[config.mk]
export PLATFORM = ihp-sg13g2
export DESIGN_NAME = uart_rx_frame_flat
export DESIGN_NICKNAME = d
export VERILOG_FILES = /design/src/rtl/uart_rx_frame_if.sv /design/src/rtl/uart_rx_frame.sv /design/src/flat_wrapper.sv
export SDC_FILE = /design/constraint.sdc
export NUM_CORES = 1
export LEC_CHECK = 0
export ABC_AREA = 1
export BUFFER_PORTS_ARGS = -buffer_cell sg13g2_buf_2
export CAP_MARGIN = 20
export CORE_ASPECT_RATIO = 0.75
export CORE_MARGIN = 25
export CORE_UTILIZATION = 45
export DETAILED_ROUTE_END_ITERATION = 8
export HOLD_SLACK_MARGIN = 0.03
export PLACE_DENSITY_LB_ADDON = 0.3
export SLEW_MARGIN = 10
export SYNTH_ARGS = -nofsm -noshare
export SYNTH_HDL_FRONTEND = slang
export SYNTH_SLANG_ARGS = --single-unit
[constraint.sdc]
create_clock -name clk -period 1.2 [get_ports clk]
set_input_delay 0.36 -clock clk [delete_from_list [all_inputs] [get_ports clk]]
set_output_delay 0.36 -clock clk [all_outputs]
set_load 0.02 [all_outputs]
[src/rtl/uart_rx_frame_if.sv]
// uart_rx_frame_if: serial line in plus decoded character outputs of the
// frame receiver. The receiver uses the slave modport; whoever drives the
// line and consumes characters uses master.
interface uart_rx_frame_if #(
  parameter int DATA_BITS = 7
);
  logic                 s_in;
  logic                 received;
  logic [DATA_BITS-1:0] received_data;
  logic                 check;
  logic                 frame_err;
  logic                 busy;

  modport master (
    output s_in,
    input  received, received_data, check, frame_err, busy
  );

  modport slave (
    input  s_in,
    output received, received_data, check, frame_err, busy
  );
endinterface

[src/rtl/uart_rx_frame.sv]
// uart_rx_frame: receiver for start + DATA_BITS (LSB first) + even parity +
// stop frames. Each bit is sampled at its middle, timed from the edge that
// first sees the start level.
// Optional macro UART_RX_SYNC_EN inserts a 2-flop input synchronizer, which
// delays every sample point by 2 cycles without changing decoded values.
//
// state     | meaning
// ST_IDLE   | line idle, waiting for the start level
// ST_START  | waiting for mid start bit to confirm it (else glitch)
// ST_DATA   | sampling data bits at their middle, LSB first
// ST_PARITY | sampling the parity bit
// ST_STOP   | sampling stop bit, publishing the character
module uart_rx_frame #(
  parameter logic START_SIG  = 1'b1,
  parameter int   BIT_CYCLES = 4,
  parameter int   DATA_BITS  = 7
) (
  input logic             clk,
  input logic             rst,
  uart_rx_frame_if.slave  bus
);

  localparam int CW = $clog2(BIT_CYCLES) + 1;
  localparam int IW = (DATA_BITS > 1) ? $clog2(DATA_BITS) : 1;

  // Down-counter reloads: reaching zero marks the sample edge.
  localparam logic [CW-1:0] HALF_LOAD = CW'(BIT_CYCLES / 2 - 1);
  localparam logic [CW-1:0] BIT_LOAD  = CW'(BIT_CYCLES - 1);
  localparam logic [IW-1:0] LAST_IDX  = IW'(DATA_BITS - 1);
  localparam logic          IDLE_LVL  = ~START_SIG;

  localparam logic [2:0] ST_IDLE   = 3'd0;
  localparam logic [2:0] ST_START  = 3'd1;
  localparam logic [2:0] ST_DATA   = 3'd2;
  localparam logic [2:0] ST_PARITY = 3'd3;
  localparam logic [2:0] ST_STOP   = 3'd4;

  logic [2:0]           state;
  logic [CW-1:0]        cnt;
  logic [IW-1:0]        idx;
  logic [DATA_BITS-1:0] shreg;
  logic                 par_bit;
  logic [DATA_BITS-1:0] rx_data;
  logic                 rx_check;
  logic                 rx_ferr;
  logic                 rx_pulse;
  logic                 s;

`ifdef UART_RX_SYNC_EN
  logic [1:0] sync_q;

  // Two-flop synchronizer, parked at the idle level so reset never looks like a start.
  always_ff @(posedge clk or posedge rst) begin
    if (rst) sync_q <= {2{IDLE_LVL}};
    else     sync_q <= {sync_q[0], bus.s_in};
  end

  assign s = sync_q[1];
`else
  assign s = bus.s_in;
`endif

  // Frame decoder: start detection, mid-bit sampling and character publish.
  always_ff @(posedge clk or posedge rst) begin
    if (rst) begin
      state    <= ST_IDLE;
      cnt      <= '0;
      idx      <= '0;
      shreg    <= '0;
      par_bit  <= 1'b0;
      rx_data  <= '0;
      rx_check <= 1'b0;
      rx_ferr  <= 1'b0;
      rx_pulse <= 1'b0;
    end else begin
      rx_pulse <= 1'b0;
      case (state)
        ST_IDLE: begin
          if (s == START_SIG) begin
            state <= ST_START;
            cnt   <= HALF_LOAD;
          end
        end
        ST_START: begin
          if (cnt != '0) begin
            cnt <= cnt - 1'b1;
          end else if (s == START_SIG) begin
            state <= ST_DATA;
            idx   <= '0;
            cnt   <= BIT_LOAD;
          end else begin
            state <= ST_IDLE;
          end
        end
        ST_DATA: begin
          if (cnt != '0) begin
            cnt <= cnt - 1'b1;
          end else begin
            shreg <= {s, shreg[DATA_BITS-1:1]};
            cnt   <= BIT_LOAD;
            if (idx == LAST_IDX) state <= ST_PARITY;
            else                 idx   <= idx + 1'b1;
          end
        end
        ST_PARITY: begin
          if (cnt != '0) begin
            cnt <= cnt - 1'b1;
          end else begin
            par_bit <= s;
            cnt     <= BIT_LOAD;
            state   <= ST_STOP;
          end
        end
        ST_STOP: begin
          if (cnt != '0) begin
            cnt <= cnt - 1'b1;
          end else begin
            // A bad stop bit still publishes the character, only flagged.
            rx_data  <= shreg;
            rx_check <= (par_bit == ^shreg);
            rx_ferr  <= (s != IDLE_LVL);
            rx_pulse <= 1'b1;
            cnt      <= '0;
            state    <= ST_IDLE;
          end
        end
        default: begin
          state <= ST_IDLE;
          cnt   <= '0;
        end
      endcase
    end
  end

  assign bus.received      = rx_pulse;
  assign bus.received_data = rx_data;
  assign bus.check         = rx_check;
  assign bus.frame_err     = rx_ferr;
  assign bus.busy          = (state != ST_IDLE);

endmodule

[src/flat_wrapper.sv]
// flat-port wrapper written by rule: the top's interface ports become plain ports
module uart_rx_frame_flat 
#(
  parameter logic START_SIG  = 1'b1,
  parameter int   BIT_CYCLES = 4,
  parameter int   DATA_BITS  = 7
)
  (clk, rst, bus_s_in, bus_received, bus_received_data, bus_check, bus_frame_err, bus_busy);
  uart_rx_frame_if #(.DATA_BITS(DATA_BITS)) bus_i ();
  input logic clk;
  input logic rst;
  input wire logic [$bits(bus_i.s_in)-1:0] bus_s_in;
  output wire logic [$bits(bus_i.received)-1:0] bus_received;
  output wire logic [$bits(bus_i.received_data)-1:0] bus_received_data;
  output wire logic [$bits(bus_i.check)-1:0] bus_check;
  output wire logic [$bits(bus_i.frame_err)-1:0] bus_frame_err;
  output wire logic [$bits(bus_i.busy)-1:0] bus_busy;
  assign bus_i.s_in = bus_s_in;
  assign bus_received = bus_i.received;
  assign bus_received_data = bus_i.received_data;
  assign bus_check = bus_i.check;
  assign bus_frame_err = bus_i.frame_err;
  assign bus_busy = bus_i.busy;
  uart_rx_frame #(.START_SIG(START_SIG), .BIT_CYCLES(BIT_CYCLES), .DATA_BITS(DATA_BITS)) u_core (.clk(clk), .rst(rst), .bus(bus_i));
endmodule
==> run_results.csv, run 1 <==
group,metric,value,unit
status,outcome,"complete, no violations",
critical_path,r2r_cells,6,
run,maxCapViolCount,0,
critical_path,critPathLaunchType,"flip-flop",
power_and_ir_drop,power_density,1210,nW/µm²
sta,fin_crit,1.09,ns
die,tap_cells,0,
sta,timing.final.ws_setup,0.111,ns
clock_network,path_clk_slew,0.05,ns
critical_path,max_stage_delay,0.23,ns
detailed_routing,dr.pass1.iters,4,
detailed_routing,drtIter0Drc,51,
clock_network,cts_tree,"built",
grt,antenna_found_initial,0,
yosys,synth.area.top_cells,"dfrbpq_1 (55%), nand2_1 (12%), o21ai_1 (6.0%)",
clock_network,clock_sinks,27,
sta,period_share,90.8,%
critical_path,path_class,"flip-flop to primary output",
finish,multi_input_area,933,µm²
die,die_h,113,µm
die,initial_utilization,47.6,%
grt,grt_pass1_wl,6080,µm
yosys,dominantRegCellSynth,"dfrbpq_1",
yosys,synthTopCellsByCount,"nand2_1 (39), dfrbpq_1 (27), o21ai_1 (16), inv_1 (15), nor2_1 (9)",
detailed_routing,drc_errors,0,
grt,grt_remaining_overflow,0,
clock_network,ctsHoldBuffers,0,
finish,fillers,283,
power_and_ir_drop,p_leak,0.163,µW
place,numPortBuffers,13,
detailed_routing,wl,3570,µm
grt,grt_usage,3.52,%
critical_path,r2r_start,"u_core.state[1]",
sta,setup_viol,0,
sta,fanout_violations,0,
yosys,yosys.cell_types.count,22,
sta,finalSetupTns,0,ns
critical_path,crit_arrival,0.73,ns
finish,utilization,52.2,%
clock_network,postCtsSetupBuffers,0,
hold_path,min_path_cells,2,
detailed_routing,antenna_left,0,
hold_path,holdPathEnd,"u_core.cnt[2]",
clock_network,root_buffer,"buf_4",
power_and_ir_drop,clock_power_share,10.5,%
clock_network,clkLatencyLatePin,0.19,ns
sta,rsz0062_at_grt,"no",
grt,grt_start_max_net_pins,9,
sta,maxSlewViolCount,0,
die,ios,14,
yosys,syn-cell-area,2400,µm²
hold_path,hp-class,"flip-flop to flip-flop",
critical_path,required,0.84,ns
critical_path,r2r_setup_slack,0.13,ns
sta,relSlewSlack,89.9,%
critical_path,worstPathBufferInverterCount,1,
detailed_routing,vias,1008,
yosys,syn_avg_cell_area,16.1,µm²
yosys,yosys.area.top_type,"dfrbpq_1",
clock_network,cts_resized,0,
die,dieArea,15200,µm²
critical_path,r2r_end,"u_core.bus.received_data[6]",
sta,finalClockSkew,0.00246,ns
die,core_area,5050,µm²
yosys,ys_seq_area_share,55.0,%
die,die_x,134,µm
finish,final_cells,176,
detailed_routing,wl_per_cell,20.3,µm
yosys,yosys.cell_count.top_type,"nand2_1",
power_and_ir_drop,p_switching,956,µW
sta,worst_pin_slew,0.254,ns
sta,fin_hold_ws,0.286,ns
critical_path,endpoint_kind,"primary output",
die,rows,16,
power_and_ir_drop,vdd_drop_max,0.00681,V
critical_path,cp_max_fo,7,
place,place_ws,0.146,ns
clock_network,cts_buffers,5,
finish,diodes,0,
power_and_ir_drop,seq_power_share,57.3,%
yosys,synthesis.nets,152,
clock_network,htree_num_levels,2,
critical_path,critPathSlowestCell,"dfrbpq_1",
yosys,syn_inst,149,
sta,clock.fmax,918,MHz
hold_path,min_from,"u_core.cnt[2]",
power_and_ir_drop,switching_share,30.0,%
sta,finalHoldViolCount,0,
finish,drive_gt1_share,17.0,%
power_and_ir_drop,combPwrFrac,32.2,%
place,hpwl,2830,µm
finish,seqCellArea,1320,µm²
critical_path,critical-path-top-delay-family,"flip-flops",
power_and_ir_drop,intPower,2230,µW
finish,syn2layout_area_growth,9.74,%
grt,first_global_vias,1101,
yosys,synth-seq-cells,27,
detailed_routing,vias_per_cell,5.73,
finish,final_nets,180,
yosys,synth_top_area_share,55.0,%
critical_path,crit_chain,"nor2_2 > nand2_1 > buf_2",
place,place_inst,170,
place,gp_congestion,0.474,
yosys,yosysWarnings,1,
clock_network,clockBufferDepth,2,
-- how the worst max path moves through the flow --
stage	depth (start not counted)	start	endpoint
2_1_floorplan	1	rst	u_core.bus.check
3_3_place_gp	6	u_core.state[1]	u_core.bus.received_data[6]
3_5_place_dp	6	u_core.state[1]	u_core.bus.received_data[6]
4_1_cts	3	u_core.state[0]	bus_busy
5_1_grt	3	u_core.state[0]	bus_busy
6_report	3	u_core.state[0]	bus_busy
-- kinds of logic after synthesis --
kind of cell	synth area share, %
AO/OA/AOI/OAI	10.7
XOR/XNOR	6.04
buffers and inverters	6.19
flip-flops	55.0
multiplexers	0.755
AND/OR/NAND/NOR	21.3
-- layout make-up --
cell class                      count  area share (%)
Multi-Input combinational cell    102            35.4
Clock inverter                      1           0.206
Clock buffer                        5            2.75
Sequential cell                    27            50.1
Timing Repair Buffer               23            7.36
Inverter                           18            4.20
-- worst register-to-register path, stage by stage (launching register included) --
cell      delay [ns]
dfrbpq_1        0.22
inv_1           0.07
nand3b_1        0.16
nor2_2          0.20
buf_2           0.19
nor2_1          0.05
a21oi_1         0.06
-- metrics by stage --
step | cell area [µm²] | total power (µW)
5_1_grt | 2640 | 3400
6_report | 2640 | 3180
4_1_cts | 2640 | 3210
3_5_place_dp | 2560 | 2870
3_3_place_gp | 2560 | 2830
2_1_floorplan | 2400 | 2580
-- registers in the layout, indices dropped and copies added (netlist names) --
| signal | cells |
|---|---|
| u_core.bus.check | 1 |
| u_core.bus.frame_err | 1 |
| u_core.bus.received | 1 |
| u_core.bus.received_data | 7 |
| u_core.cnt | 3 |
| u_core.idx | 3 |
| u_core.par_bit | 1 |
| u_core.shreg | 7 |
| u_core.state | 3 |
-- power by group through the flow --
stage                     Combinational, µW  Clock (µW)  Sequential [µW]
after floorplan                         707           0             1880
after global placement                 1010           0             1830
after detailed placement               1030           0             1840
after CTS                              1040         343             1830
after global routing                   1170         384             1850
final                                  1020         335             1820
-- routing by layer --
| layer | up-vias | share of wire, % | GRT usage, % | wire [µm] |
|---|---|---|---|---|
| Metal5 | - | 0 | 0 | 0 |
| Metal4 | 0 | 0.64 | 0 | 23 |
| Metal3 | 6 | 44 | 5.62 | 1570 |
| Metal2 | 447 | 55 | 8.84 | 1970 |
| Metal1 | 555 | - | - | - |
-- cells in the final DEF (no fill, tap or decap), types with 2 or more instances in the layout --
cell and n:
buf_4 5, nor2_2 4, inv_4 2, nand3_1 5, a21oi_2 2, a21oi_1 8
nand4_1 3, dfrbpq_1 27, nand2_1 39, o21ai_1 16, buf_2 15, xnor2_1 7
inv_1 16, xor2_1 3, nor2_1 9, buf_1 8
Note: power is estimated with default switching activity, not from simulation.
==> run 2: changes to the inputs <==
--- a/config.mk
+++ b/config.mk
@@ -6,11 +6,12 @@
 export NUM_CORES = 1
 export LEC_CHECK = 0
 export ABC_AREA = 1
-export BUFFER_PORTS_ARGS = -buffer_cell sg13g2_buf_2
+export BUFFER_PORTS_ARGS = -buffer_cell sg13g2_buf_4
 export CAP_MARGIN = 20
 export CORE_ASPECT_RATIO = 0.75
 export CORE_MARGIN = 25
 export CORE_UTILIZATION = 45
+export CTS_CLUSTER_DIAMETER = 200
 export DETAILED_ROUTE_END_ITERATION = 8
 export HOLD_SLACK_MARGIN = 0.03
 export PLACE_DENSITY_LB_ADDON = 0.3
==> run_results.csv, run 2 (synthesis gave the netlist of run 1 again) <==
group,metric,value,unit
place,dpl-instance-area,2630,µm²
finish,final_cells,175,
critical_path,crit_chain,"nor2_2 > nand2_1 > buf_4",
clock_network,ctsHoldBuffers,0,
clock_network,path_clk_slew,0.05,ns
die,initial_utilization,47.6,%
die,rows,16,
place,hpwl,2800,µm
clock_network,clock_sinks,27,
die,core_area,5050,µm²
power_and_ir_drop,vdd_drop_max,0.0170,V
finish,syn2layout_area_growth,12.6,%
detailed_routing,drc_errors,0,
sta,finalClockSkew,0.00264,ns
finish,final_nets,179,
place,place_inst,169,
place,numPortBuffers,13,
critical_path,required,0.84,ns
detailed_routing,antenna_left,0,
critical_path,cp_max_fo,7,
critical_path,max_stage_delay,0.23,ns
grt,antenna_found_initial,0,
grt,grt_start_max_net_pins,9,
sta,rsz0062_at_grt,"no",
critical_path,critPathSlowestCell,"dfrbpq_1",
finish,drive_gt1_share,18.3,%
run,maxCapViolCount,0,
hold_path,hp-class,"flip-flop to flip-flop",
finish,diodes,0,
place,gp_congestion,0.474,
die,die_x,134,µm
detailed_routing,metal4_length,55,µm
clock_network,root_buffer,"buf_4",
sta,fanout_violations,0,
finish,fin_area,2710,µm²
clock_network,htree_num_levels,2,
clock_network,cts_resized,0,
grt,first_global_vias,1066,
critical_path,crit_arrival,0.72,ns
clock_network,postCtsSetupBuffers,0,
status,outcome,"complete, no violations",
detailed_routing,dr.pass1.iters,4,
die,tap_cells,0,
sta,worst_pin_slew,0.207,ns
die,die_h,113,µm
clock_network,cts_tree,"built",
power_and_ir_drop,p_leak,0.158,µW
sta,fin_crit,1.08,ns
grt,grt_usage,3.45,%
clock_network,clkLatencyLatePin,0.19,ns
grt,grt_remaining_overflow,0,
detailed_routing,vias,993,
die,ios,14,
power_and_ir_drop,power_density,1200,nW/µm²
detailed_routing,wl_metal2,1880,µm
sta,period_share,90.4,%
finish,utilization,53.6,%
sta,finalSetupTns,0,ns
critical_path,critPathLaunchType,"flip-flop",
die,dieArea,15200,µm²
detailed_routing,vias_per_cell,5.67,
detailed_routing,wl,3490,µm
critical_path,path_class,"flip-flop to primary output",
critical_path,endpoint_kind,"primary output",
detailed_routing,wl_metal3,1550,µm
detailed_routing,drtIter0Drc,70,
detailed_routing,wl_per_cell,19.9,µm
sta,relSlewSlack,91.8,%
clock_network,clockBufferDepth,2,
clock_network,cts_buffers,5,
sta,maxSlewViolCount,0,
sta,finalHoldViolCount,0,
sta,clock.fmax,922,MHz
grt,grt_pass1_wl,5920,µm
finish,final_common_cell,"nand2_1",
finish,final_cell_mix,"nand2_1 (38), dfrbpq_1 (27), buf_4 (18)",
sta,setup_viol,0,
-- run 2: cell types whose count changed in the layout (fill, tap and decap cells not counted), sizes merged --
cell	before	now
buf	28	27
-- run 2: per-layer routing --
layer | up-vias | track usage, % | share of wire (%)
Metal2 | 437 | 8.41 | 54
Metal5 | - | 0 | 0
Metal3 | 7 | 5.72 | 44
Metal4 | 0 | 0 | 1.6
Metal1 | 549 | - | -
-- run 2: critical path, delay by kind of cell (launching register included) --
kind / cells / cell delay (ns)
and+or+nand+nor: 2 / 0.19
DFF: 1 / 0.23
buffers and inverters: 1 / 0.11
-- run 2: path summary, 6_finish.rpt --
path / from / to / slack [ns] / depth (start not counted)
min in group asynchronous: rst / u_core.state[1] / 0.47 / 2
min: u_core.cnt[2] / u_core.cnt[2] / 0.29 / 2
max: u_core.state[0] / bus_busy / 0.12 / 3
max in group asynchronous: rst / u_core.bus.received_data[0] / 0.49 / 3
max reg2reg: u_core.state[1] / u_core.bus.received_data[6] / 0.12 / 6
min reg2reg: u_core.cnt[2] / u_core.cnt[2] / 0.29 / 2
-- run 2: area by class of cell --
class / instances / area [µm²]
inverters: 18 / 111
clock inverters: 1 / 5.44
multi-input cells: 102 / 936
fillers: 295 / 2340
clock buffers: 5 / 72.6
repair buffers: 22 / 259
flip-flops and latches: 27 / 1320
-- run 2: through the flow --
| step | hold slack (ns) | setup WS [ns] | power, µW |
|---|---|---|---|
| after global routing | 0.314 | 0.00336 | 3470 |
| after floorplan | 0.248 | 0.167 | 2580 |
| after CTS | 0.295 | 0.0980 | 3270 |
| after global placement | 0.261 | 0.139 | 2900 |
| after detailed placement | 0.280 | 0.137 | 2930 |
| final | 0.294 | 0.116 | 3250 |
-- run 2: power breakdown --
group / switching (µW) / total (µW) / internal (µW)
Clock: 178 / 335 / 157
Combinational: 612 / 1090 / 475
Sequential: 166 / 1820 / 1660
==> run 3: changes to the inputs <==
--- a/config.mk
+++ b/config.mk
@@ -15,6 +15,7 @@
 export DETAILED_ROUTE_END_ITERATION = 8
 export HOLD_SLACK_MARGIN = 0.03
 export PLACE_DENSITY_LB_ADDON = 0.3
+export RECOVER_POWER = 50
 export SLEW_MARGIN = 10
 export SYNTH_ARGS = -nofsm -noshare
 export SYNTH_HDL_FRONTEND = slang
==> run_results.csv, run 3 (synthesis gave the netlist of run 1 again) <==
group,metric,value,unit
detailed_routing,drtIter0Drc,78,
clock_network,clock_sinks,27,
place,hpwl,2800,µm
finish,final_nets,179,
critical_path,path_class,"flip-flop to primary output",
sta,period_share,90.4,%
hold_path,hp-class,"flip-flop to flip-flop",
detailed_routing,vias,998,
detailed_routing,metal4_length,51,µm
power_and_ir_drop,power_density,1200,nW/µm²
sta,relSlewSlack,91.5,%
die,tap_cells,0,
power_and_ir_drop,vdd_drop_max,0.0170,V
critical_path,cp_max_fo,7,
detailed_routing,wl_per_cell,20.0,µm
critical_path,crit_chain,"nor2_2 > nand2_1 > buf_4",
critical_path,cp.depth,3,
clock_network,ctsHoldBuffers,0,
detailed_routing,drc_errors,0,
critical_path,crit_arrival,0.73,ns
die,die_h,113,µm
power_and_ir_drop,p_leak,0.158,µW
grt,use_metal3,5.72,%
critical_path,critPathLaunchType,"flip-flop",
clock_network,clockBufferDepth,2,
detailed_routing,antenna_left,0,
critical_path,endpoint_kind,"primary output",
finish,diodes,0,
detailed_routing,dr.pass1.iters,4,
clock_network,root_buffer,"buf_4",
clock_network,cts_buffers,5,
grt,grt_remaining_overflow,0,
grt,grt_pass1_wl,5920,µm
place,gp_congestion,0.474,
die,ios,14,
finish,fillers,300,
critical_path,critPathSlowestCell,"dfrbpq_1",
detailed_routing,wl,3500,µm
clock_network,htree_num_levels,2,
sta,maxSlewViolCount,0,
run,maxCapViolCount,0,
sta,clock.fmax,922,MHz
grt,grt_usage,3.45,%
sta,finalClockSkew,0.00262,ns
grt,grt_start_max_net_pins,9,
critical_path,r2r_cells,6,
grt,first_global_vias,1066,
sta,fin_hold_ws,0.294,ns
sta,setup_viol,0,
die,initial_utilization,47.6,%
detailed_routing,wl_metal2,1890,µm
sta,rsz0062_at_grt,"no",
die,rows,16,
detailed_routing,vias_per_cell,5.70,
detailed_routing,wl_metal3,1560,µm
die,core_area,5050,µm²
clock_network,clkLatencyLatePin,0.19,ns
critical_path,critical-path-top-delay-family,"flip-flops",
grt,grt-busiest-layer,"Metal2",
sta,finalSetupTns,0,ns
sta,fin_crit,1.09,ns
critical_path,max_stage_delay,0.23,ns
finish,utilization,53.0,%
sta,worst_pin_slew,0.214,ns
sta,fanout_violations,0,
hold_path,min_path_cells,2,
finish,drive_gt1_share,14.9,%
finish,final_cell_mix,"nand2_1 (38), dfrbpq_1 (27), inv_1 (16), o21ai_1 (16), buf_4 (13)",
finish,syn2layout_area_growth,11.3,%
finish,final_common_cell,"nand2_1",
critical_path,worstPathBufferInverterCount,1,
grt,groute.layer.metal4.usage,0,%
die,die_x,134,µm
clock_network,path_clk_slew,0.05,ns
die,dieArea,15200,µm²
grt,metal2_usage,8.41,%
status,outcome,"complete, no violations",
grt,antenna_found_initial,0,
place,numPortBuffers,13,
clock_network,cts_tree,"built",
critical_path,required,0.84,ns
sta,finalHoldViolCount,0,
==> run 3: final timing paths <==
path	from	to	slack [ns]
max reg2reg	u_core.state[1]	u_core.bus.received_data[6]	0.11
min in group asynchronous	rst	u_core.state[1]	0.61
min reg2reg	u_core.cnt[2]	u_core.cnt[2]	0.29
min	u_core.cnt[2]	u_core.cnt[2]	0.29
max	u_core.state[0]	bus_busy	0.11
max in group asynchronous	rst	u_core.bus.frame_err	0.31
==> run 3: power breakdown <==
| group | internal [µW] | switching [µW] |
|---|---|---|
| Combinational | 448 | 612 |
| Clock | 157 | 179 |
| Sequential | 1660 | 164 |
| Total | 2260 | 954 |
==> run 3: layout make-up <==
class	count	area [µm²]	area share, %
multi-input combinational	102	936	35.0
sequential	27	1320	49.4
clock inverter	1	5.44	0.203
timing repair buffer	22	229	8.54
clock buffer	5	72.6	2.71
inverter	18	111	4.14
==> run 3: per-layer routing <==
metal | share of wire (%) | up-vias
Metal5 | 0 | -
Metal1 | - | 550
Metal2 | 54 | 441
Metal3 | 45 | 7
Metal4 | 1.5 | 0
==> run 3: what timing repair did <==
action	CTS	global route
gates resized for setup	0	1
endpoints found under the setup margin	0	2
setup buffers	0	0
==> run 3: tightest hold or removal path: cells and delay by family (launching register included) <==
kind	cells	cell delay (ns)
buffers and inverters	1	0.05
AOI/OAI and AO/OA	1	0.04
DFF	1	0.18
==> run 3: through the flow <==
step	setup WS (ns)	cell area (µm²)	cells	total power (µW)
floorplan	0.167	2400	149	2580
global placement	0.139	2630	169	2900
detailed placement	0.137	2630	169	2930
CTS	0.0980	2700	175	3270
global route	0.00336	2680	175	3440
finish	0.115	2680	175	3220
